This run uses the ASAP7 PDK with modified .lib files. The gates' delay, capacitance and power values were changed, so the results differ from those of the original ASAP7. The other PDK files (.lef, .gds, wire RC) are unchanged.

[src/rtl/pipe_adder_seg_pkg.sv]
// Shared definitions for the segmented pipelined adder: mode encoding and the full-adder cell.
package pipe_adder_seg_pkg;

  localparam logic MODE_ADD = 1'b0;
  localparam logic MODE_SUB = 1'b1;

  // Returns {carry_out, sum} of a one-bit full adder.
  function automatic logic [1:0] full_add(input logic a, input logic b, input logic c);
    return {(a & b) | (c & (a ^ b)), a ^ b ^ c};
  endfunction

endpackage

[src/rtl/pipe_adder_seg_if.sv]
// Operand/result handshake bundle for pipe_adder_seg; master drives operands, slave returns results.
interface pipe_adder_seg_if #(
  parameter int unsigned WIDTH = 16
);
  logic             in_valid;
  logic             in_ready;
  logic [WIDTH-1:0] A;
  logic [WIDTH-1:0] B;
  logic             Cin;
  logic             mode;
  logic             out_valid;
  logic             out_ready;
  logic [WIDTH-1:0] sum;
  logic             cy;
  logic             ovf;

  modport master (
    output in_valid, A, B, Cin, mode, out_ready,
    input  in_ready, out_valid, sum, cy, ovf
  );

  modport slave (
    input  in_valid, A, B, Cin, mode, out_ready,
    output in_ready, out_valid, sum, cy, ovf
  );
endinterface

[src/rtl/adder_seg.sv]
// Combinational SEG-bit ripple-carry adder built from full-adder cells.
module adder_seg
  import pipe_adder_seg_pkg::*;
#(
  parameter int unsigned SEG = 8
) (
  input  logic [SEG-1:0] a,
  input  logic [SEG-1:0] b,
  input  logic           ci,
  output logic [SEG-1:0] s,
  output logic           co,
  output logic           c_msb
);
  logic [SEG:0] c;

  assign c[0] = ci;

  for (genvar i = 0; i < SEG; i++) begin : g_fa
    assign {c[i+1], s[i]} = full_add(a[i], b[i], c[i]);
  end

  assign co    = c[SEG];
  // Carry into the top bit of the segment, needed for signed overflow at the MSB stage.
  assign c_msb = c[SEG-1];
endmodule

[src/rtl/pipe_adder_seg.sv]
// Pipelined add/subtract unit: one SEG-bit segment per stage, skewed operands, optional saturation.
module pipe_adder_seg
  import pipe_adder_seg_pkg::*;
#(
  parameter int unsigned WIDTH = 16,
  parameter int unsigned SEG   = 8,
  parameter int unsigned SAT   = 0
) (
  input logic            clk,
  input logic            rst,
  pipe_adder_seg_if.slave bus
);
  localparam int unsigned N  = WIDTH / SEG;
  localparam int unsigned NR = (N > 1) ? N - 1 : 1;

  logic advance;

  // Stage-k inputs: operands (B already inverted for subtract), carry, partial result, valid.
  logic [WIDTH-1:0] st_a   [N];
  logic [WIDTH-1:0] st_b   [N];
  logic [WIDTH-1:0] st_res [N];
  logic             st_c   [N];
  logic             st_v   [N];

  // Inter-stage registers: r_*[k] is the output of stage k feeding stage k+1.
  logic [WIDTH-1:0] r_a   [NR];
  logic [WIDTH-1:0] r_b   [NR];
  logic [WIDTH-1:0] r_res [NR];
  logic             r_c   [NR];
  logic             r_v   [NR];

  logic [SEG-1:0]   seg_s    [N];
  logic             seg_co   [N];
  logic             seg_cmsb [N];

  logic [WIDTH-1:0] raw_sum;
  logic [WIDTH-1:0] sat_sum;
  logic             raw_ovf;

  assign advance      = !bus.out_valid || bus.out_ready;
  assign bus.in_ready = advance;

  assign st_a[0]   = bus.A;
  assign st_b[0]   = (bus.mode == MODE_SUB) ? ~bus.B : bus.B;
  assign st_c[0]   = (bus.mode == MODE_ADD) ? bus.Cin : 1'b1;
  assign st_res[0] = '0;
  assign st_v[0]   = bus.in_valid;

  for (genvar k = 0; k < N; k++) begin : g_stage
    adder_seg #(.SEG(SEG)) u_adder (
      .a     (st_a[k][k*SEG +: SEG]),
      .b     (st_b[k][k*SEG +: SEG]),
      .ci    (st_c[k]),
      .s     (seg_s[k]),
      .co    (seg_co[k]),
      .c_msb (seg_cmsb[k])
    );

    if (k > 0) begin : g_feed
      assign st_a[k]   = r_a[k-1];
      assign st_b[k]   = r_b[k-1];
      assign st_res[k] = r_res[k-1];
      assign st_c[k]   = r_c[k-1];
      assign st_v[k]   = r_v[k-1];
    end

    if (k < N - 1) begin : g_reg
      always_ff @(posedge clk) begin
        if (rst) begin
          r_v[k]   <= 1'b0;
          r_a[k]   <= '0;
          r_b[k]   <= '0;
          r_res[k] <= '0;
          r_c[k]   <= 1'b0;
        end else if (advance) begin
          r_v[k]   <= st_v[k];
          r_a[k]   <= st_a[k];
          r_b[k]   <= st_b[k];
          // Segment k of the partial result is still zero here, so OR-ing inserts it.
          r_res[k] <= st_res[k] | (WIDTH'(seg_s[k]) << (k*SEG));
          r_c[k]   <= seg_co[k];
        end
      end
    end
  end

  assign raw_sum = st_res[N-1] | (WIDTH'(seg_s[N-1]) << ((N-1)*SEG));
  assign raw_ovf = seg_co[N-1] ^ seg_cmsb[N-1];
  assign sat_sum = st_a[N-1][WIDTH-1] ? {1'b1, {(WIDTH-1){1'b0}}} : {1'b0, {(WIDTH-1){1'b1}}};

  // Final stage registers the outputs; data only changes when a real beat lands.
  always_ff @(posedge clk) begin
    if (rst) begin
      bus.out_valid <= 1'b0;
      bus.sum       <= '0;
      bus.cy        <= 1'b0;
      bus.ovf       <= 1'b0;
    end else if (advance) begin
      bus.out_valid <= st_v[N-1];
      if (st_v[N-1]) begin
        bus.sum <= ((SAT != 0) && raw_ovf) ? sat_sum : raw_sum;
        bus.cy  <= seg_co[N-1];
        bus.ovf <= raw_ovf;
      end
    end
  end
endmodule

[src/flat_wrapper.sv]
// flat-port wrapper written by rule: the top's interface ports become plain ports
module pipe_adder_seg_flat import pipe_adder_seg_pkg::*;
#(
  parameter int unsigned WIDTH = 16,
  parameter int unsigned SEG   = 8,
  parameter int unsigned SAT   = 0
)
  (clk, rst, bus_in_valid, bus_A, bus_B, bus_Cin, bus_mode, bus_out_ready, bus_in_ready, bus_out_valid, bus_sum, bus_cy, bus_ovf);
  pipe_adder_seg_if #(.WIDTH(WIDTH)) bus_i ();
  input logic clk;
  input logic rst;
  input wire logic [$bits(bus_i.in_valid)-1:0] bus_in_valid;
  input wire logic [$bits(bus_i.A)-1:0] bus_A;
  input wire logic [$bits(bus_i.B)-1:0] bus_B;
  input wire logic [$bits(bus_i.Cin)-1:0] bus_Cin;
  input wire logic [$bits(bus_i.mode)-1:0] bus_mode;
  input wire logic [$bits(bus_i.out_ready)-1:0] bus_out_ready;
  output wire logic [$bits(bus_i.in_ready)-1:0] bus_in_ready;
  output wire logic [$bits(bus_i.out_valid)-1:0] bus_out_valid;
  output wire logic [$bits(bus_i.sum)-1:0] bus_sum;
  output wire logic [$bits(bus_i.cy)-1:0] bus_cy;
  output wire logic [$bits(bus_i.ovf)-1:0] bus_ovf;
  assign bus_i.in_valid = bus_in_valid;
  assign bus_i.A = bus_A;
  assign bus_i.B = bus_B;
  assign bus_i.Cin = bus_Cin;
  assign bus_i.mode = bus_mode;
  assign bus_i.out_ready = bus_out_ready;
  assign bus_in_ready = bus_i.in_ready;
  assign bus_out_valid = bus_i.out_valid;
  assign bus_sum = bus_i.sum;
  assign bus_cy = bus_i.cy;
  assign bus_ovf = bus_i.ovf;
  pipe_adder_seg #(.WIDTH(WIDTH), .SEG(SEG), .SAT(SAT)) u_core (.clk(clk), .rst(rst), .bus(bus_i));
endmodule
[config.mk]
export PLATFORM = asap7
export DESIGN_NAME = pipe_adder_seg_flat
export DESIGN_NICKNAME = d
export VERILOG_FILES = /design/src/rtl/pipe_adder_seg_pkg.sv /design/src/rtl/pipe_adder_seg_if.sv /design/src/rtl/adder_seg.sv /design/src/rtl/pipe_adder_seg.sv /design/src/flat_wrapper.sv
export SDC_FILE = /design/constraint.sdc
export NUM_CORES = 1
export LEC_CHECK = 0
export BUFFER_PORTS_ARGS = -buffer_cell BUFx2_ASAP7_75t_R
export CORE_UTILIZATION = 45
export CORNER = TC
export DETAILED_ROUTE_END_ITERATION = 10
export GPL_TIMING_DRIVEN = 0
export PLACE_DENSITY = 0.69
export SYNTH_ARGS = -nofsm -noshare
export SYNTH_HDL_FRONTEND = slang
export SYNTH_HIERARCHICAL = 1
export SYNTH_MINIMUM_KEEP_SIZE = 0
export SYNTH_SLANG_ARGS = --single-unit
export TC_NLDM_LIB_FILES = /design/modified/asap7sc7p5t_AO_RVT_TT_nldm_211120.lib /design/modified/asap7sc7p5t_INVBUF_RVT_TT_nldm_220122.lib /design/modified/asap7sc7p5t_OA_RVT_TT_nldm_211120.lib /design/modified/asap7sc7p5t_SIMPLE_RVT_TT_nldm_211120.lib /design/modified/asap7sc7p5t_SEQ_RVT_TT_nldm_220123.lib
export TNS_END_PERCENT = 10
[constraint.sdc]
# times in ps, capacitances in fF
create_clock -name clk -period 820 [get_ports clk]
set_input_delay 82 -clock clk [delete_from_list [all_inputs] [get_ports clk]]
set_output_delay 82 -clock clk [all_outputs]
set_load 1 [all_outputs]
[asap7_excerpts/config.mk]
# Excerpt of asap7/config.mk
# A value set with ?= is a default, which the design's own settings replace.
export DONT_USE_CELLS          = *x1p*_ASAP7* *xp*_ASAP7*
export DONT_USE_CELLS          += SDF* ICG*
export PLACE_DENSITY ?= 0.60
export MIN_ROUTING_LAYER       ?= M2
export MIN_CLK_ROUTING_LAYER   ?= M4
export MAX_ROUTING_LAYER       ?= M7
[asap7_excerpts/tech.lef]
# Excerpt of asap7/lef/asap7_tech_1x_201209.lef
LAYER M1
  TYPE ROUTING ;
  DIRECTION VERTICAL ;
  PITCH 0.036 ;
  WIDTH 0.018 ;
END M1
LAYER M2
  TYPE ROUTING ;
  DIRECTION HORIZONTAL ;
  WIDTH 0.018 ;
  PITCH 0.045 0.036 ;
END M2
LAYER M3
  TYPE ROUTING ;
  DIRECTION VERTICAL ;
  PITCH 0.036 ;
  WIDTH 0.018 ;
END M3
LAYER M4
  TYPE ROUTING ;
  DIRECTION HORIZONTAL ;
  PITCH 0.048 ;
  WIDTH 0.024 ;
END M4
LAYER M5
  TYPE ROUTING ;
  DIRECTION VERTICAL ;
  PITCH 0.048 ;
  WIDTH 0.024 ;
END M5
LAYER M6
  TYPE ROUTING ;
  DIRECTION HORIZONTAL ;
  PITCH 0.064 ;
  WIDTH 0.032 ;
END M6
LAYER M7
  TYPE ROUTING ;
  DIRECTION VERTICAL ;
  PITCH 0.064 ;
  WIDTH 0.032 ;
  TYPE ROUTING ;
  DIRECTION VERTICAL ;
END M7
# Excerpt of asap7/lef/asap7sc7p5t_28_R_1x_220121a.lef
SITE asap7sc7p5t
  CLASS CORE ;
  SIZE 0.054 BY 0.270 ;
END asap7sc7p5t
[asap7_excerpts/setRC.tcl]
# Excerpt of asap7/setRC.tcl
# kohm/um and fF/um, for estimates until the routed wires are extracted.
set_layer_rc -layer M2 -resistance 4.62311E-02 -capacitance 1.84542E-01
set_layer_rc -layer M3 -resistance 3.63251E-02 -capacitance 1.53955E-01
set_layer_rc -layer M4 -resistance 2.03083E-02 -capacitance 1.89434E-01
set_layer_rc -layer M5 -resistance 1.93005E-02 -capacitance 1.71593E-01
set_layer_rc -layer M6 -resistance 1.18619E-02 -capacitance 1.76146E-01
set_layer_rc -layer M7 -resistance 1.25311E-02 -capacitance 1.47030E-01
set_wire_rc -signal -resistance 3.23151E-02 -capacitance 1.73323E-01
set_wire_rc -clock -resistance 5.13971E-02 -capacitance 1.44549E-01
[asap7_excerpts/modified/cells.lib]
/* modified .lib: these are not the original PDK's values */
/* An excerpt, not the whole library; the values are the modified ones that the flow read. Cells:
   for some kinds of gate, the type with the most total area after synthesis (run 1). Some cells of
   the worst setup path after layout (run 1) are included. Delay tables are given for some arcs of
   that path, cut to the rows and columns near its slews and loads. Where several tables fit an
   arc's edges, the slowest sets its delay; tables that set no delay on this path are left out.
   Further tables are examples, with their first few index points only. Units and nominal
   conditions, the same in each file, are given once. Everything else is left out. */
/* /design/modified/asap7sc7p5t_INVBUF_RVT_TT_nldm_220122.lib (modified) */
library (asap7sc7p5t_INVBUF_RVT_TT_nldm_211120) {
  delay_model : table_lookup;
  capacitive_load_unit (1,ff);
  leakage_power_unit : "1pW";
  time_unit : "1ps";
  voltage_unit : "1V";
  nom_voltage : 0.7;
  lu_table_template (delay_template_7x7_x1) {
    variable_1 : input_net_transition;
    variable_2 : total_output_net_capacitance;
  }
  cell (BUFx2_ASAP7_75t_R) {
    area : 0.0729;
    leakage_power () {
      value : 185.539;
    }
    pin (Y) {
      direction : output;
      function : "A";
      timing () {
        related_pin : "A";
        timing_sense : positive_unate;
        timing_type : combinational;
        cell_fall (delay_template_7x7_x1) {
          index_1 ("5, 10, 20, 40, 80");
          index_2 ("5.76, 11.52");
          values ( \
            "32.94, 44.8442", \
            "35.0404, 46.9452", \
            "39.3791, 51.4093", \
            "47.608, 59.5608", \
            "59.164, 71.2458" \
          );
        }
      }
    }
    pin (A) {
      direction : input;
      capacitance : 0.480851;
    }
  }
  cell (INVx3_ASAP7_75t_R) {
    area : 0.0729;
    leakage_power () {
      value : 271.653;
    }
    pin (Y) {
      direction : output;
      function : "!A";
      timing () {
        related_pin : "A";
        timing_sense : negative_unate;
        timing_type : combinational;
        cell_rise (delay_template_7x7_x1) {
          index_1 ("20, 40, 80");
          index_2 ("1.44, 2.88");
          values ( \
            "14.0349, 18.163", \
            "18.6784, 24.5988", \
            "25.0769, 33.2594" \
          );
        }
      }
    }
    pin (A) {
      direction : input;
      capacitance : 2.10256;
    }
  }
}
/* /design/modified/asap7sc7p5t_OA_RVT_TT_nldm_211120.lib (modified) */
library (asap7sc7p5t_OA_RVT_TT_nldm_211120) {
  lu_table_template (delay_template_7x7_x1) {
    variable_1 : input_net_transition;
    variable_2 : total_output_net_capacitance;
  }
  power_lut_template (power_template_7x7_x1) {
    variable_1 : input_transition_time;
    variable_2 : total_output_net_capacitance;
  }
  cell (OA211x2_ASAP7_75t_R) {
    area : 0.11664;
    leakage_power () {
      value : 190.135;
    }
    pin (Y) {
      direction : output;
      function : "(A1 * B * C) + (A2 * B * C)";
      timing () {
        related_pin : "B";
        timing_sense : positive_unate;
        timing_type : combinational;
        when : "(A1 * !A2 * C)";
        cell_rise (delay_template_7x7_x1) {
          index_1 ("10, 20");
          index_2 ("1.44, 2.88, 5.76");
          values ( \
            "38.2971, 43.9302, 53.3446", \
            "41.5499, 47.1803, 56.5855" \
          );
        }
      }
      internal_power () {
        related_pin : "C";
        when : "(!A1 * A2 * B)";
        rise_power (power_template_7x7_x1) {
          index_1 ("5, 10");
          index_2 ("1.44, 2.88, 5.76");
          values ( \
            "0.249958, 0.258168, 0.268658", \
            "0.24734, 0.255735, 0.266946" \
          );
        }
      }
    }
    pin (A1) {
      direction : input;
      capacitance : 0.595472;
    }
    pin (A2) {
      direction : input;
      capacitance : 0.630628;
    }
    pin (B) {
      direction : input;
      capacitance : 0.480451;
    }
    pin (C) {
      direction : input;
      capacitance : 0.493434;
    }
  }
}
/* /design/modified/asap7sc7p5t_SIMPLE_RVT_TT_nldm_211120.lib (modified) */
library (asap7sc7p5t_SIMPLE_RVT_TT_nldm_211120) {
  lu_table_template (delay_template_7x7_x1) {
    variable_1 : input_net_transition;
    variable_2 : total_output_net_capacitance;
  }
  power_lut_template (power_template_7x7_x1) {
    variable_1 : input_transition_time;
    variable_2 : total_output_net_capacitance;
  }
  cell (AND2x2_ASAP7_75t_R) {
    area : 0.08748;
    leakage_power () {
      value : 199.215;
    }
    pin (Y) {
      direction : output;
      function : "(A * B)";
      timing () {
        related_pin : "A";
        timing_sense : positive_unate;
        timing_type : combinational;
        cell_rise (delay_template_7x7_x1) {
          index_1 ("5, 10, 20");
          index_2 ("1.44, 2.88");
          values ( \
            "20.6027, 24.4018", \
            "21.8869, 25.6746", \
            "24.3346, 28.1157" \
          );
        }
      }
    }
    pin (A) {
      direction : input;
      capacitance : 0.44466;
    }
    pin (B) {
      direction : input;
      capacitance : 0.484216;
    }
  }
  cell (FAx1_ASAP7_75t_R) {
    area : 0.20412;
    leakage_power () {
      value : 212.189;
    }
    pin (CON) {
      direction : output;
      function : "(!A * !B) + (!A * !CI) + (!B * !CI)";
      timing () {
        related_pin : "B";
        timing_sense : negative_unate;
        timing_type : combinational;
        when : "(!A * CI)";
        cell_rise (delay_template_7x7_x1) {
          index_1 ("5, 10, 20, 40");
          index_2 ("1.44, 2.88");
          values ( \
            "23.0804, 32.9458", \
            "24.242, 34.178", \
            "27.0206, 36.9625", \
            "32.5283, 42.4716" \
          );
        }
      }
      internal_power () {
        related_pin : "CI";
        when : "(!A * B)";
        rise_power (power_template_7x7_x1) {
          index_1 ("5, 10");
          index_2 ("0.72, 1.44");
          values ( \
            "0.17274, 0.173411", \
            "0.171519, 0.172109" \
          );
        }
      }
    }
    pin (SN) {
      direction : output;
      function : "(A * B * !CI) + (A * !B * CI) + (!A * B * CI) + (!A * !B * !CI)";
      timing () {
        related_pin : "CI";
        timing_sense : positive_unate;
        timing_type : combinational;
        when : "(!A * B)";
        cell_fall (delay_template_7x7_x1) {
          index_1 ("10, 20");
          index_2 ("1.44, 2.88");
          values ( \
            "45.0816, 68.733", \
            "47.5872, 71.5567" \
          );
        }
      }
    }
    pin (A) {
      direction : input;
      capacitance : 1.69907;
    }
    pin (B) {
      direction : input;
      capacitance : 1.85694;
    }
    pin (CI) {
      direction : input;
      capacitance : 1.38985;
    }
  }
  cell (NOR2x2_ASAP7_75t_R) {
    area : 0.1458;
    leakage_power () {
      value : 196.951;
    }
    pin (Y) {
      direction : output;
      function : "(!A * !B)";
      timing () {
        related_pin : "A";
        timing_sense : negative_unate;
        timing_type : combinational;
        cell_rise (delay_template_7x7_x1) {
          index_1 ("5, 10");
          index_2 ("1.44, 2.88, 5.76");
          values ( \
            "11.3097, 14.7784, 21.6029", \
            "13.1183, 16.6094, 23.468" \
          );
        }
      }
    }
    pin (A) {
      direction : input;
      capacitance : 1.91148;
    }
    pin (B) {
      direction : input;
      capacitance : 2.03032;
    }
  }
  cell (OR2x2_ASAP7_75t_R) {
    area : 0.08748;
    leakage_power () {
      value : 225.279;
    }
    pin (Y) {
      direction : output;
      function : "(A) + (B)";
      timing () {
        related_pin : "A";
        timing_sense : positive_unate;
        timing_type : combinational;
        cell_rise (delay_template_7x7_x1) {
          index_1 ("10, 20, 40");
          index_2 ("1.44, 2.88");
          values ( \
            "25.795, 30.1093", \
            "30.081, 34.3397", \
            "37.5989, 41.9057" \
          );
        }
      }
    }
    pin (A) {
      direction : input;
      capacitance : 0.491515;
    }
    pin (B) {
      direction : input;
      capacitance : 0.505141;
    }
  }
  cell (XOR2x2_ASAP7_75t_R) {
    area : 0.16038;
    leakage_power () {
      value : 248.867;
    }
    pin (Y) {
      direction : output;
      function : "(A * !B) + (!A * B)";
      timing () {
        related_pin : "A";
        timing_sense : positive_unate;
        timing_type : combinational;
        when : "!B";
        cell_fall (delay_template_7x7_x1) {
          index_1 ("40, 80");
          index_2 ("1.44, 2.88");
          values ( \
            "37.6621, 41.313", \
            "47.7595, 51.5877" \
          );
        }
      }
    }
    pin (A) {
      direction : input;
      capacitance : 0.874795;
    }
    pin (B) {
      direction : input;
      capacitance : 0.923429;
    }
  }
}
/* /design/modified/asap7sc7p5t_SEQ_RVT_TT_nldm_220123.lib (modified) */
library (asap7sc7p5t_SEQ_RVT_TT_nldm_220123) {
  lu_table_template (delay_template_7x7) {
    variable_1 : input_net_transition;
    variable_2 : total_output_net_capacitance;
  }
  power_lut_template (passive_power_template_7x1) {
    variable_1 : input_transition_time;
  }
  cell (DFFHQNx1_ASAP7_75t_R) {
    area : 0.2916;
    leakage_power () {
      value : 282.577;
    }
    pin (QN) {
      direction : output;
      function : "IQN";
      timing () {
        related_pin : "CLK";
        timing_sense : non_unate;
        timing_type : rising_edge;
        cell_rise (delay_template_7x7) {
          index_1 ("5, 10");
          index_2 ("0.72, 1.44");
          values ( \
            "46.8856, 51.7585", \
            "48.6113, 53.4897" \
          );
        }
      }
    }
    pin (CLK) {
      direction : input;
      capacitance : 0.474736;
      internal_power () {
        when : "(!D * !QN)";
        fall_power (passive_power_template_7x1) {
          index_1 ("5, 10, 20");
          values ( \
            "0.734511, 0.730118, 0.722568" \
          );
        }
      }
    }
    pin (D) {
      direction : input;
      capacitance : 0.558822;
    }
    ff (IQN,IQNN) {
      clocked_on : "CLK";
      next_state : "!D";
    }
  }
}
(results with the modified .lib)
# After elaboration in Yosys (flattened, before gate mapping)
# Memories as Yosys holds them, arrays and structs flattened.
# Index checks and enable logic that the tools add are counted.
# classes
mux	17
bitwise_logic	83
reduce_logical	8
# ops
operator	count
two-way mux 16 bit	3
bitwise XOR 1 bit	33
bitwise AND 1 bit	32
OR reduction 16 bit	2
inverter 16 bit	1
OR 1 bit	16
OR 16 bit	1
two-way mux 1 bit	13
two-way mux 8 bit	1
OR reduction 8 bit	1
AND reduction 2 bit	1
OR reduction 1 bit	2
zero test 1 bit	1
logical OR 1 bit	1
# totals
ff_bits	19
ramBits	42
word_cells	117
mem_count	5
# mem_list
name	words	width	rd	rd_clocked_by_memory_dff	write_ports	line_no	rtl
u_core.r_a	1	16	1	0	1	pipe_adder_seg.sv:26	logic [WIDTH-1:0] r_a [NR];
u_core.r_b	1	16	1	0	1	pipe_adder_seg.sv:27	logic [WIDTH-1:0] r_b [NR];
u_core.r_res	1	8	1	0	1	pipe_adder_seg.sv:28	logic [WIDTH-1:0] r_res [NR];
u_core.r_c	1	1	1	0	1	pipe_adder_seg.sv:29	logic r_c [NR];
u_core.r_v	1	1	1	0	1	pipe_adder_seg.sv:30	logic r_v [NR];

# Longest topological paths before layout
# Gate-level depths: netlist (run 1).
# depth
word_depth	20
mapped_depth	21
depth_no_buf	20

# Hierarchy
# Netlist (run 1), hierarchy kept.
# by_module_without_submodules
module	instances	cells_per_inst	area_each_um2
pipe_adder_seg	1	220	29.204
adder_seg	2	24	2.799

# Worst setup path after synthesis (run 1)
# OpenSTA, ideal clock, no wires.
# synth_timing
path_type	input -> register
from	input port bus_mode
to	memory u_core/r_res[0][7] in the netlist's numbering
setup_time_ps	20.8
t_arrival_ps	659.4
slack_ps	139.8
cell_stages	21
cell_sequence	BUFx2 > BUFx2 > XOR2x2 > FAx1 > INVx3 > FAx1 > INVx3 > FAx1 > INVx3 > FAx1 > INVx3 > FAx1 > INVx3 > FAx1 > INVx3 > FAx1 > INVx3 > FAx1 > INVx3 > OR2x2 > OA211x2
# synth_lines
element	line_no	rtl
from (decl)	flat_wrapper.sv:16	input wire logic [$bits(bus_i.mode)-1:0] bus_mode;
to (decl)	pipe_adder_seg.sv:28	

# The excerpt's cells in the synthesized netlist (run 1)
# synth_cells_by_type
cell	count	total_area_um2
DFFHQNx1	45	13.122
OA211x2	33	3.849
FAx1	16	3.266
XOR2x2	17	2.726
INVx3	32	2.333
OR2x2	17	1.487
BUFx2	9	0.656
AND2x2	4	0.350
NOR2x2	1	0.146
types not in the excerpt (10)	94	6.867
all cells	268	34.802

# Cell delays on the worst setup path of the routed design (run 1)
# Extracted parasitics: loads include the wires, and delays are computed at the effective capacitance, not at the whole load.
# layout_launch
path_type	input -> register
port_arrival_ps	82.0
# layout_arcs
cell	pins	edge_in_out	input_wire_delay_ps	input_slew_ps	fanout	output_load_fF	arc_delay_ps
BUFx2	A to Y	fall to fall	0.0	0.1	8	7.92	35.0
BUFx2	A to Y	fall to fall	0.8	40.0	10	9.53	54.4
XOR2x2	A to Y	fall to fall	2.0	48.7	1	1.95	41.1
FAx1	B to CON	fall to rise	0.1	14.5	1	2.15	30.4
INVx3	A to Y	rise to fall	0.1	48.8	1	1.42	16.6
FAx1	CI to CON	fall to rise	0.1	18.5	1	2.16	29.7
INVx3	A to Y	rise to fall	0.1	48.9	1	1.45	16.7
FAx1	CI to CON	fall to rise	0.1	18.7	1	2.27	30.5
INVx3	A to Y	rise to fall	0.3	50.7	1	1.46	17.0
FAx1	CI to CON	fall to rise	0.1	19.1	1	2.23	30.3
INVx3	A to Y	rise to fall	0.2	50.0	1	1.42	16.7
FAx1	CI to CON	fall to rise	0.1	18.7	1	2.22	30.2
INVx3	A to Y	rise to fall	0.2	49.9	1	1.43	16.8
FAx1	CI to CON	fall to rise	0.1	18.7	1	2.13	29.6
INVx3	A to Y	rise to fall	0.1	48.6	1	1.51	16.9
FAx1	CI to CON	fall to rise	0.1	18.9	1	2.18	30.0
INVx3	A to Y	rise to fall	0.1	49.3	1	1.51	17.0
FAx1	CI to SN	fall to fall	0.1	19.1	1	2.23	59.9
INVx3	A to Y	fall to rise	0.3	60.9	1	0.67	18.2
OR2x2	A to Y	rise to rise	0.1	21.0	1	0.66	28.1
OA211x2	B to Y	rise to rise	0.1	11.3	1	0.66	35.7
# layout_path_end
t_arrival_ps	688.2
required_time_ps	873.2
slack_ps	185.1

(results with the modified .lib)
==> run metrics, run 1 <==
design area 41.3 µm²; vias in the first global route 2165; Tot Pwr 0.189 mW; # H-tree levels 2; VDD IR-drop max 0.00115 V; CP arrival slightly below 700 ps; Tcrit/Tclk final about 77%; LEAKAGE 46.6 nW; Die H between 10 and 15 µm; CP max FO 10; most frequent cells after synthesis INVx1 (46), DFFHQNx1 (45), OA211x2 (33); die area approximately 120 µm²; final setup violation count 0; share of cells above drive strength 1 between 60 and 70%; diode count 0; initial core utilization ~46%; Seq/Total Area, Yosys a little under two fifths; YS warnings 35; DIE WIDTH around 11 µm; Core ar. ~76 µm²; GRT Resource Usage Total between 6 and 7%; hold crit path type input port to flip-flop; post_cts resized 0; RSZ-0062 raised after global routing false; final worst slack ~190 ps; HPWL after DPL 465 µm; hold buffer count at CTS 0; TritonCTS clock tree done; CP Cell Sequence BUFx2 -> BUFx2 -> XOR2x2 -> FAx1 -> INVx3 -> FAx1 -> INVx3 -> FAx1 -> INVx3 -> FAx1 -> INVx3 -> FAx1 -> INVx3 -> FAx1 -> INVx3 -> FAx1 -> INVx3 -> FAx1 -> INVx3 -> OR2x2 -> OA211x2; root buf cell BUFx2; maximum clock frequency about 1.6 GHz; largest area contributor in the netlist DFFHQNx1; routed wire length 565 µm; Area after DPL ~41 µm²; Via density between 5 and 6; Slew Viols, Final 0; crit end category flip-flop; post-synthesis cell type count 19; Syn Area/Cell 0.130 µm²; FFs w/ async S/R, synth 0%; I/O Buffers 56; CTS Buf Count 5; Post-Place Setup Slack about 110 ps; Yosys reg bits 45; Fin. Hold Viols 0; clk buf depth 2; CP startpoint kind input port; largest net degree at the start of global routing 14; Final Critical Period 635 ps; Max Cap Viol 0; clock sink count 45; delay of the slowest critical-path stage approximately 60 ps; detailed-route via count 2181; row cnt 32; top post-synthesis cells by area DFFHQNx1 (38%), OA211x2 (11%), FAx1 (9.4%); Clk Latency, worst-skew pair 69 ps; detailed-router iteration count before antenna repair 2; gr ovfl total 0; status finished, final reports clean; worst-margin pin slew around 88 ps; per-cell routed wire length ~1.4 µm; first-pass GRT wire length 912 µm; postcts setup bufs 0; Cells after Synth 268; top cell type's share of synthesized area 37.7%; final net count between 300 and 400; DRC Markers 0; slowest CP cell FAx1; number of fill cells in the layout ~440; kind of critical path input port to flip-flop; setup tns final 0 ps; antenna viol nets, final 0; gp weighted congestion around 0.5; Post-Syn Nets around 320; Layout area overhead 18.7%; ys flop type DFFHQNx1; Critical Path RT slightly below 900 ps; Starting DRT DRC Count 54; pwr dens about 4600 nW/µm²; most numerous cell in the Yosys netlist INVx1; Clock Pin Slew Worst Setup and Hold Paths approximately 48 ps; skew final 6.16 ps; Slew headroom 72.4%; synthesized area about 35 µm²; io pins 58
## routing by layer
| layer | GRT usage (%) | vias up | wire length (µm) |
|---|---|---|---|
| M1 | - | 907 | - |
| M3 | 11.8 | 108 | 244 |
| M4 | 2.53 | 40 | 50 |
| M6 | 0 | 0 | 0 |
| M5 | 4.00 | 0 | 53 |
| M2 | 12.8 | 1126 | 217 |
| M7 | 0 | - | 0 |
## layout make-up
cell class / count / area [µm²] / share of cell area [%]
Tap cell: 64 / 1.87 / 4.52
Inverter: 79 / 4.40 / 10.7
Timing Repair Buffer: 56 / 4.08 / 9.88
Clock inverter: 2 / 0.117 / 0.282
Multi-Input combinational cell: 128 / 15.7 / 38.0
Clock buffer: 6 / 0.437 / 1.06
Buffer: 16 / 1.59 / 3.85
Sequential cell: 45 / 13.1 / 31.8
## cells by family (layout without fill, tap and decap cells)
| kind of cell | Yosys count | after routing | synth area share, % |
|---|---|---|---|
| buffers and inverters | 95 | 159 | 17.2 |
| AOI/OAI and AO/OA | 54 | 54 | 17.2 |
| DFF | 45 | 45 | 37.7 |
| and+or+nand+nor | 41 | 41 | 10.6 |
| xor gates and xnor gates | 17 | 17 | 7.83 |
| adders and majority gates | 16 | 16 | 9.38 |
## worst max-delay path, delay by kind of cell
| family | cells | cell delay [ps] |
|---|---|---|
| buffers and inverters | 10 | 225 |
| adders and majority gates | 8 | 271 |
| and+or+nand+nor | 1 | 28 |
| AOI/OAI and AO/OA | 1 | 36 |
| xor gates and xnor gates | 1 | 41 |
## report_power, final
group,leakage (nW),internal (mW),switching (mW)
Sequential,12.5,0.0930,0.00196
Combinational,33.3,0.0362,0.0259
Clock,0.738,0.0114,0.0207
Total,46.6,0.141,0.0485
## final timing paths
check | from | end | slack (ps) | depth (start not counted)
min reg2reg | u_core/bus.sum[13] | u_core/bus.sum[13] | 93 | 2
min | bus_in_valid | u_core/r_v[0] | 62 | 3
max | bus_mode | u_core/r_res[0][7] | 185 | 21
max reg2reg | u_core/r_b[0][8] | u_core/bus.sum[15] | 235 | 19
## through the flow
| step | cells | hold WS (ps) | utilization [%] |
|---|---|---|---|
| floorplan | 268 | 92.5 | - |
| global placement | 388 | 94.5 | 53.9 |
| detailed placement | 388 | 94.7 | 53.9 |
| CTS | 396 | 59.3 | 54.6 |
| global route | 396 | 56.6 | 54.6 |
| finish | 396 | 61.5 | 54.6 |
## sequential cells by signal, summed over array words and instances (netlist names)
signal                cells
u_core/bus.cy             1
u_core/bus.sum           16
u_core/bus.ovf            1
u_core/r_res              8
u_core/r_a                8
u_core/bus.out_valid      1
u_core/r_c                1
u_core/r_v                1
u_core/r_b                8
## cell usage in the layout, fill, tap and decap left out, drive strengths merged
cell type,count
INV,81
OA211,33
OA21,21
AND2,5
XOR2,17
NOR2,1
OR2,17
DFFHQN,45
OR3,17
AND3,1
FA,16
BUF,78
No activity file was read; power rests on OpenSTA's default activity.
==> inputs of run 2 (changes only) <==
ABC_AREA = 1   (was unset)
PLACE_DENSITY = 0.7   (was 0.69)
clock period = 580 ps   (was 820 ps; I/O delays follow)
(results with the modified .lib)
==> run 2 against run 1 <==
Against the previous run: largest cell class unchanged; core utilization is 0.20 points lower; first-iteration DRC count is 19% lower; critical path depth is 1 lower.
==> run metrics, run 2 <==
commonest non-fill, non-tap cells in the layout INVx1 (84), BUFx2 (64), DFFHQNx1 (45); maximum clock frequency approximately 1.7 GHz; ys flop type DFFHQNx1; Clk Latency, worst-skew pair 69 ps (about the same); setup tns final 0 ps (unchanged); design area 49.7 µm² (+20%); P_sw 0.0842 mW (+73%); top cell type's share of synthesized area 30.9% (-6.8 points); kind of critical path flip-flop to flip-flop; CP max FO 2 (-8); clock share of power 18.3% (+1.3 points); Post-Syn Nets 411 (+28%); most numerous cell in the Yosys netlist INVx1; detailed-router iteration count before antenna repair 2 (unchanged); routed wire length 614 µm (+8.7%); Area after DPL 49.0 µm² (+20%); VDD IR-drop max 0.00149 V (+30%); detailed-route via count 2409 (+10%); first-pass GRT wire length 1090 µm (+20%); synthesized area 42.5 µm² (+22%); initial core utilization 46.5% (+0.47 points); gp weighted congestion 0.515 (+5.0%); share of cells above drive strength 1 38.0% (-24 points); die area 137 µm² (+18%); pwr dens 5690 nW/µm² (+24%); number of fill cells in the layout 536 (+22%); gr ovfl total 0 (unchanged); top post-synthesis cells by area DFFHQNx1 (31%), INVx1 (9.2%), FAx1 (7.7%); Die H 11.7 µm (+8.5%); largest net degree at the start of global routing 14 (unchanged); Final Critical Period between 500 and 600 ps; DIE WIDTH 11.7 µm (+8.5%); DRC Markers 0 (unchanged); CP arrival 631 ps (-57 ps); commonest non-fill, non-tap cell in the layout INVx1; io pins 58 (unchanged); vias in the first global route 2552 (+18%); worst r2r path cells 20 (+1); hold crit path type input port to flip-flop; Syn Area/Cell 0.119 µm² (-8.4%); HPWL after DPL 515 µm (+11%); Critical Path RT 637 ps (-236 ps); row cnt 35 (+9.4%); crit end category flip-flop; LEAKAGE 54.7 nW (+18%); root buf cell BUFx2; Layout area overhead 17.1%; Clock Pin Slew Worst Setup and Hold Paths 51 ps (+3 ps); status finished, final reports clean; I/O Buffers 56 (unchanged); worst-margin pin slew 121 ps (+32.7 ps); final worst slack 6.00 ps (-179 ps); Cells after Synth 357 (+33%); largest reg by FF count u_core/bus.sum; Slew Viols, Final 0 (unchanged); most frequent cells after synthesis INVx1 (89), DFFHQNx1 (45), INVx3 (32); post-synthesis cell type count 21 (+2); final setup violation count 0 (unchanged); Starting DRT DRC Count 44 (-19%); # H-tree levels 2 (unchanged); Max Cap Viol 0 (unchanged); Post-Place Setup Slack -71.2 ps (-179 ps); largest area contributor in the netlist DFFHQNx1; max reg flops 16 (unchanged); TritonCTS clock tree done; hold depth 5 (+2); GRT Resource Usage Total 6.07% (-0.24 points); Via density 4.91 (-11%); per-cell routed wire length 1.25 µm (-12%); switching share of total power 29.7% (+4.1 points); Seq/Total Area, Yosys 30.9% (-6.8 points); postcts setup bufs 0 (unchanged); Fin. Hold Viols 0 (unchanged); final net count 474 (+23%); antenna viol nets, final 0 (unchanged); Slew headroom 62.1% (-10 points); Gate power share 32.9% (about the same); clk buf depth 2 (unchanged); RSZ-0062 raised after global routing true; Tcrit/Tclk final a little over nine tenths; CTS Buf Count 5 (unchanged); FFs w/ async S/R, synth 0% (unchanged); diode count 0 (unchanged); clock sink count 45 (unchanged); CP startpoint kind flip-flop; Core ar. 91.3 µm² (+21%); Seq pwr share 48.8% (-1.4 points); YS warnings 35 (unchanged); skew final 6.71 ps (+0.554 ps); hold buffer count at CTS 0 (unchanged); Yosys reg bits 45 (unchanged); Internal Power 0.199 mW (+41%)
==> run 2: changes by cell type after synthesis, sizes merged, moves of 13 or more <==
cell   change
AND3      +17
NOR2      +21
INV       +46
AND2      +13
OAI21     +18
NOR3      +19
OR2       -17
AOI21     +18
OR3       -17
NAND2     +24
OA211     -33
OA21      -21
==> run 2: cell type report <==
type / count / area [µm²] / share of cell area [%]
inverter: 125 / 6.55 / 13.2
tap: 70 / 2.04 / 4.10
clock buffer: 7 / 0.598 / 1.20
sequential: 45 / 13.1 / 26.4
multi-input combinational: 171 / 20.7 / 41.7
clock inverter: 1 / 0.0583 / 0.117
buffer: 16 / 2.55 / 5.13
timing repair buffer: 56 / 4.08 / 8.21
==> run 2: metrics by stage <==
| stage | power, mW | utilization (%) | cells | hold slack, ps |
|---|---|---|---|---|
| 5_1_grt | 0.293 | 54.4 | 491 | 38.6 |
| 4_1_cts | 0.285 | 54.4 | 491 | 40.8 |
| 6_report | 0.283 | 54.4 | 491 | 42.1 |
| 3_5_place_dp | 0.237 | 53.6 | 483 | 76.0 |
| 2_1_floorplan | 0.221 | - | 357 | 73.7 |
| 3_3_place_gp | 0.236 | 53.6 | 483 | 75.6 |
==> run 2: path summary, 6_finish.rpt <==
kind                       from                 end  slack (ps)
min reg2reg  u_core/r_res[0][6]   u_core/bus.sum[6]          70
max reg2reg    u_core/r_b[0][8]  u_core/bus.sum[15]           6
max            u_core/r_b[0][8]  u_core/bus.sum[15]           6
min                   bus_A[14]   u_core/r_a[0][14]          42
==> run 2: cells by family (layout without fill, tap and decap cells) <==
| logic type | count (synthesis) | count (layout) | synth area share, % |
|---|---|---|---|
| adder cells (fa/ha/maj) | 16 | 16 | 7.69 |
| buffers and inverters | 141 | 205 | 20.5 |
| XOR/XNOR | 17 | 17 | 6.42 |
| flip-flops | 45 | 45 | 30.9 |
| AO/OA/AOI/OAI | 37 | 37 | 10.1 |
| AND/OR/NAND/NOR | 101 | 101 | 24.5 |
==> run 2: critical path, stage by stage (launching register included) <==
cell	delay (ps)
DFFHQNx1	64
INVx2	20
FAx1	32
INVx3	17
FAx1	30
INVx3	17
FAx1	30
INVx3	17
FAx1	30
INVx3	17
FAx1	30
INVx3	17
FAx1	30
INVx3	17
FAx1	33
INVx3	23
FAx1	61
INVx3	25
INVx3	13
AOI21x1	14
AND2x2	23
==> run 2: timing repair <==
action	4_1_cts	5_1_grt
pin swaps	3	11
resized for setup	3	1
endpoints found under the setup margin	1	3
==> run 2: routing by layer <==
layer / routed length, µm / vias up / GRT usage [%]
M1: - / 1097 / -
M2: 252 / 1191 / 13.2
M3: 270 / 86 / 11.5
M4: 44 / 35 / 2.06
M5: 46 / 0 / 3.10
M6: 0 / 0 / 0
M7: 0 / - / 0
==> run 2: power by group through the flow <==
stage          registers, mW  clock network, mW  logic (mW)
2_1_floorplan          0.143                  0      0.0777
3_3_place_gp           0.143                  0      0.0929
3_5_place_dp           0.144                  0      0.0935
4_1_cts                0.138             0.0526      0.0941
5_1_grt                0.139             0.0553      0.0983
6_report               0.138             0.0518      0.0930
==> inputs of run 3 (changes only) <==
CORE_MARGIN = 2.5   (was unset)
PLACE_DENSITY = unset   (was 0.7)
PLACE_DENSITY_LB_ADDON = 0.2   (was unset)
SLEW_MARGIN = 10   (was unset)
(results with the modified .lib)
==> run 3 against run 2 <==
Against the previous run: non-clock buffer count did not move; cell count did not move; maximum frequency rose by 0.52%; die area rose by 58%; clock power barely moved; setup slack improved by 3.0 ps; combinational power barely moved; sequential share of layout area did not move; largest power group unchanged; critical path depth did not move; highest routed layer unchanged.
==> run metrics, run 3 (synthesis results as in run 2) <==
Tot Pwr 0.283 mW (about the same); maximum clock frequency 1.75 GHz (+0.52%); hold crit path type input port to flip-flop; largest reg by FF count u_core/bus.sum; Slew headroom 61.3% (-0.85 points); largest net degree at the start of global routing 14 (unchanged); Area after DPL 49.0 µm² (unchanged); crit end category flip-flop; Clock Pin Slew Worst Setup and Hold Paths 49 ps (-2 ps); first-pass GRT wire length 1120 µm (+2.4%); vias in the first global route 2353 (-7.8%); kind of critical path flip-flop to flip-flop; antenna viol nets, final 0 (unchanged); io pins 58 (unchanged); I/O Buffers 56 (unchanged); CP arrival 629 ps (-2 ps); RSZ-0062 raised after global routing true; root buf cell BUFx2; Die H 14.7 µm (+26%); Critical Path RT 638 ps (about the same); fin util 54.4% (unchanged); pwr dens 5680 nW/µm² (about the same); VDD IR-drop max 0.00163 V (+9.5%); routed wire length 682 µm (+11%); final setup violation count 0 (unchanged); commonest non-fill, non-tap cell in the layout INVx1; diode count 0 (unchanged); final net count 474 (unchanged); Clk Latency, worst-skew pair 68 ps (about the same); number of fill cells in the layout 551 (+2.8%); row cnt 35 (unchanged); HPWL after DPL 592 µm (+15%); highest routed layer M5; worst hold start bus_A[14]; Final Critical Period 571 ps (-2.97 ps); GRT Resource Usage Total 3.98% (-2.1 points); hold buffer count at CTS 0 (unchanged); initial core utilization 46.5% (unchanged); LEAKAGE 54.7 nW (about the same); DIE WIDTH 14.7 µm (+26%); DRC Markers 0 (unchanged); CP startpoint kind flip-flop; status finished, final reports clean; design area 49.7 µm² (unchanged); detailed-route via count 2426 (+0.71%); Hold EP u_core/r_a[0][14]; clock sink count 45 (unchanged); CTS Buf Count 5 (unchanged); CP max FO 2 (unchanged); worst-margin pin slew 124 ps (+2.71 ps); Post-Place Cells 483 (unchanged); Slew Viols, Final 0 (unchanged); detailed-router iteration count before antenna repair 4 (+2); worst r2r path cells 20 (unchanged); gr ovfl total 0 (unchanged); commonest non-fill, non-tap cells in the layout INVx1 (84), BUFx2 (64), DFFHQNx1 (45); clk buf depth 2 (unchanged); r2r endpoint u_core/bus.sum[15]; gp weighted congestion 0.518 (+0.68%); Starting DRT DRC Count 83 (+89%); postcts setup bufs 0 (unchanged); Layout area overhead 17.1% (unchanged); # H-tree levels 2 (unchanged); skew final 5.80 ps (-0.907 ps); Tcrit/Tclk final 98.5% (-0.51 points); Fin. Hold Viols 0 (unchanged); per-cell routed wire length 1.39 µm (+11%); Via density 4.94 (+0.71%); WL M3 278 µm (+3.0%); Post-Place Setup Slack -70.4 ps (+0.783 ps); r2r setup slk 9 ps (+3 ps); Max Cap Viol 0 (unchanged); final worst slack 8.97 ps (+2.97 ps); final non-filler cell total 491 (unchanged); M4 Wirelength 67 µm (+52%); FF-to-FF Start u_core/r_b[0][8]; max reg flops 16 (unchanged); Core ar. 91.3 µm² (unchanged); hold depth 5 (unchanged); DRT M2 WL 282 µm (+12%); die area 217 µm² (+58%); share of cells above drive strength 1 38.0% (unchanged); TritonCTS clock tree done
==> run 3: worst max path at each step <==
stage	start	endpoint	slack, ps
finish	u_core/r_b[0][8]	u_core/bus.sum[15]	9
floorplan	bus_mode	u_core/r_res[0][7]	-45
global route	u_core/r_a[0][8]	u_core/bus.sum[15]	-15
detailed placement	bus_mode	u_core/r_res[0][7]	-70
global placement	bus_mode	u_core/r_res[0][7]	-65
CTS	u_core/r_b[0][8]	u_core/bus.sum[15]	-1
==> run 3: what timing repair did <==
item | 4_1_cts | 5_1_grt
endpoints found under the setup margin | 1 | 3
resized for setup | 3 | 1
pin swaps | 3 | 10
==> run 3: power by group <==
part	switching, mW	total (mW)	internal, mW
Clock	0.0292	0.0515	0.0223
Sequential	0.00653	0.138	0.132
Combinational	0.0482	0.0929	0.0446
Total	0.0839	0.283	0.199
==> run 3: critical path, cell delays in order (launching register included) <==
cell and delay (ps):
DFFHQNx1 64, INVx2 20, FAx1 32, INVx3 17, FAx1 30, INVx3 17
FAx1 30, INVx3 17, FAx1 30, INVx3 17, FAx1 30, INVx3 17
FAx1 30, INVx3 17, FAx1 32, INVx3 21, FAx1 60, INVx3 25
INVx3 13, AOI21x1 14, AND2x2 23
==> run 3: metrics by stage <==
step,TNS (ps),hold slack (ps)
4_1_cts,-1.20,40.7
5_1_grt,-14.6,38.0
3_3_place_gp,-121,75.2
2_1_floorplan,-60.7,73.7
6_report,0,42.5
3_5_place_dp,-136,76.3
==> run 3: cell type report <==
cell class / instances / area [µm²] / area share [%]
plain buffers: 16 / 2.55 / 5.13
clock buffers: 7 / 0.598 / 1.20
clock inverters: 1 / 0.0583 / 0.117
inverters: 125 / 6.55 / 13.2
multi-input cells: 171 / 20.7 / 41.7
flip-flops and latches: 45 / 13.1 / 26.4
well taps: 70 / 2.04 / 4.10
repair buffers: 56 / 4.08 / 8.21
==> run 3: layer usage <==
layer | global-route usage (%) | vias up
M2 | 8.64 | 1205
M1 | - | 1097
M6 | 0 | 0
M7 | 0 | -
M3 | 6.67 | 85
M4 | 2.26 | 39
M5 | 2.19 | 0
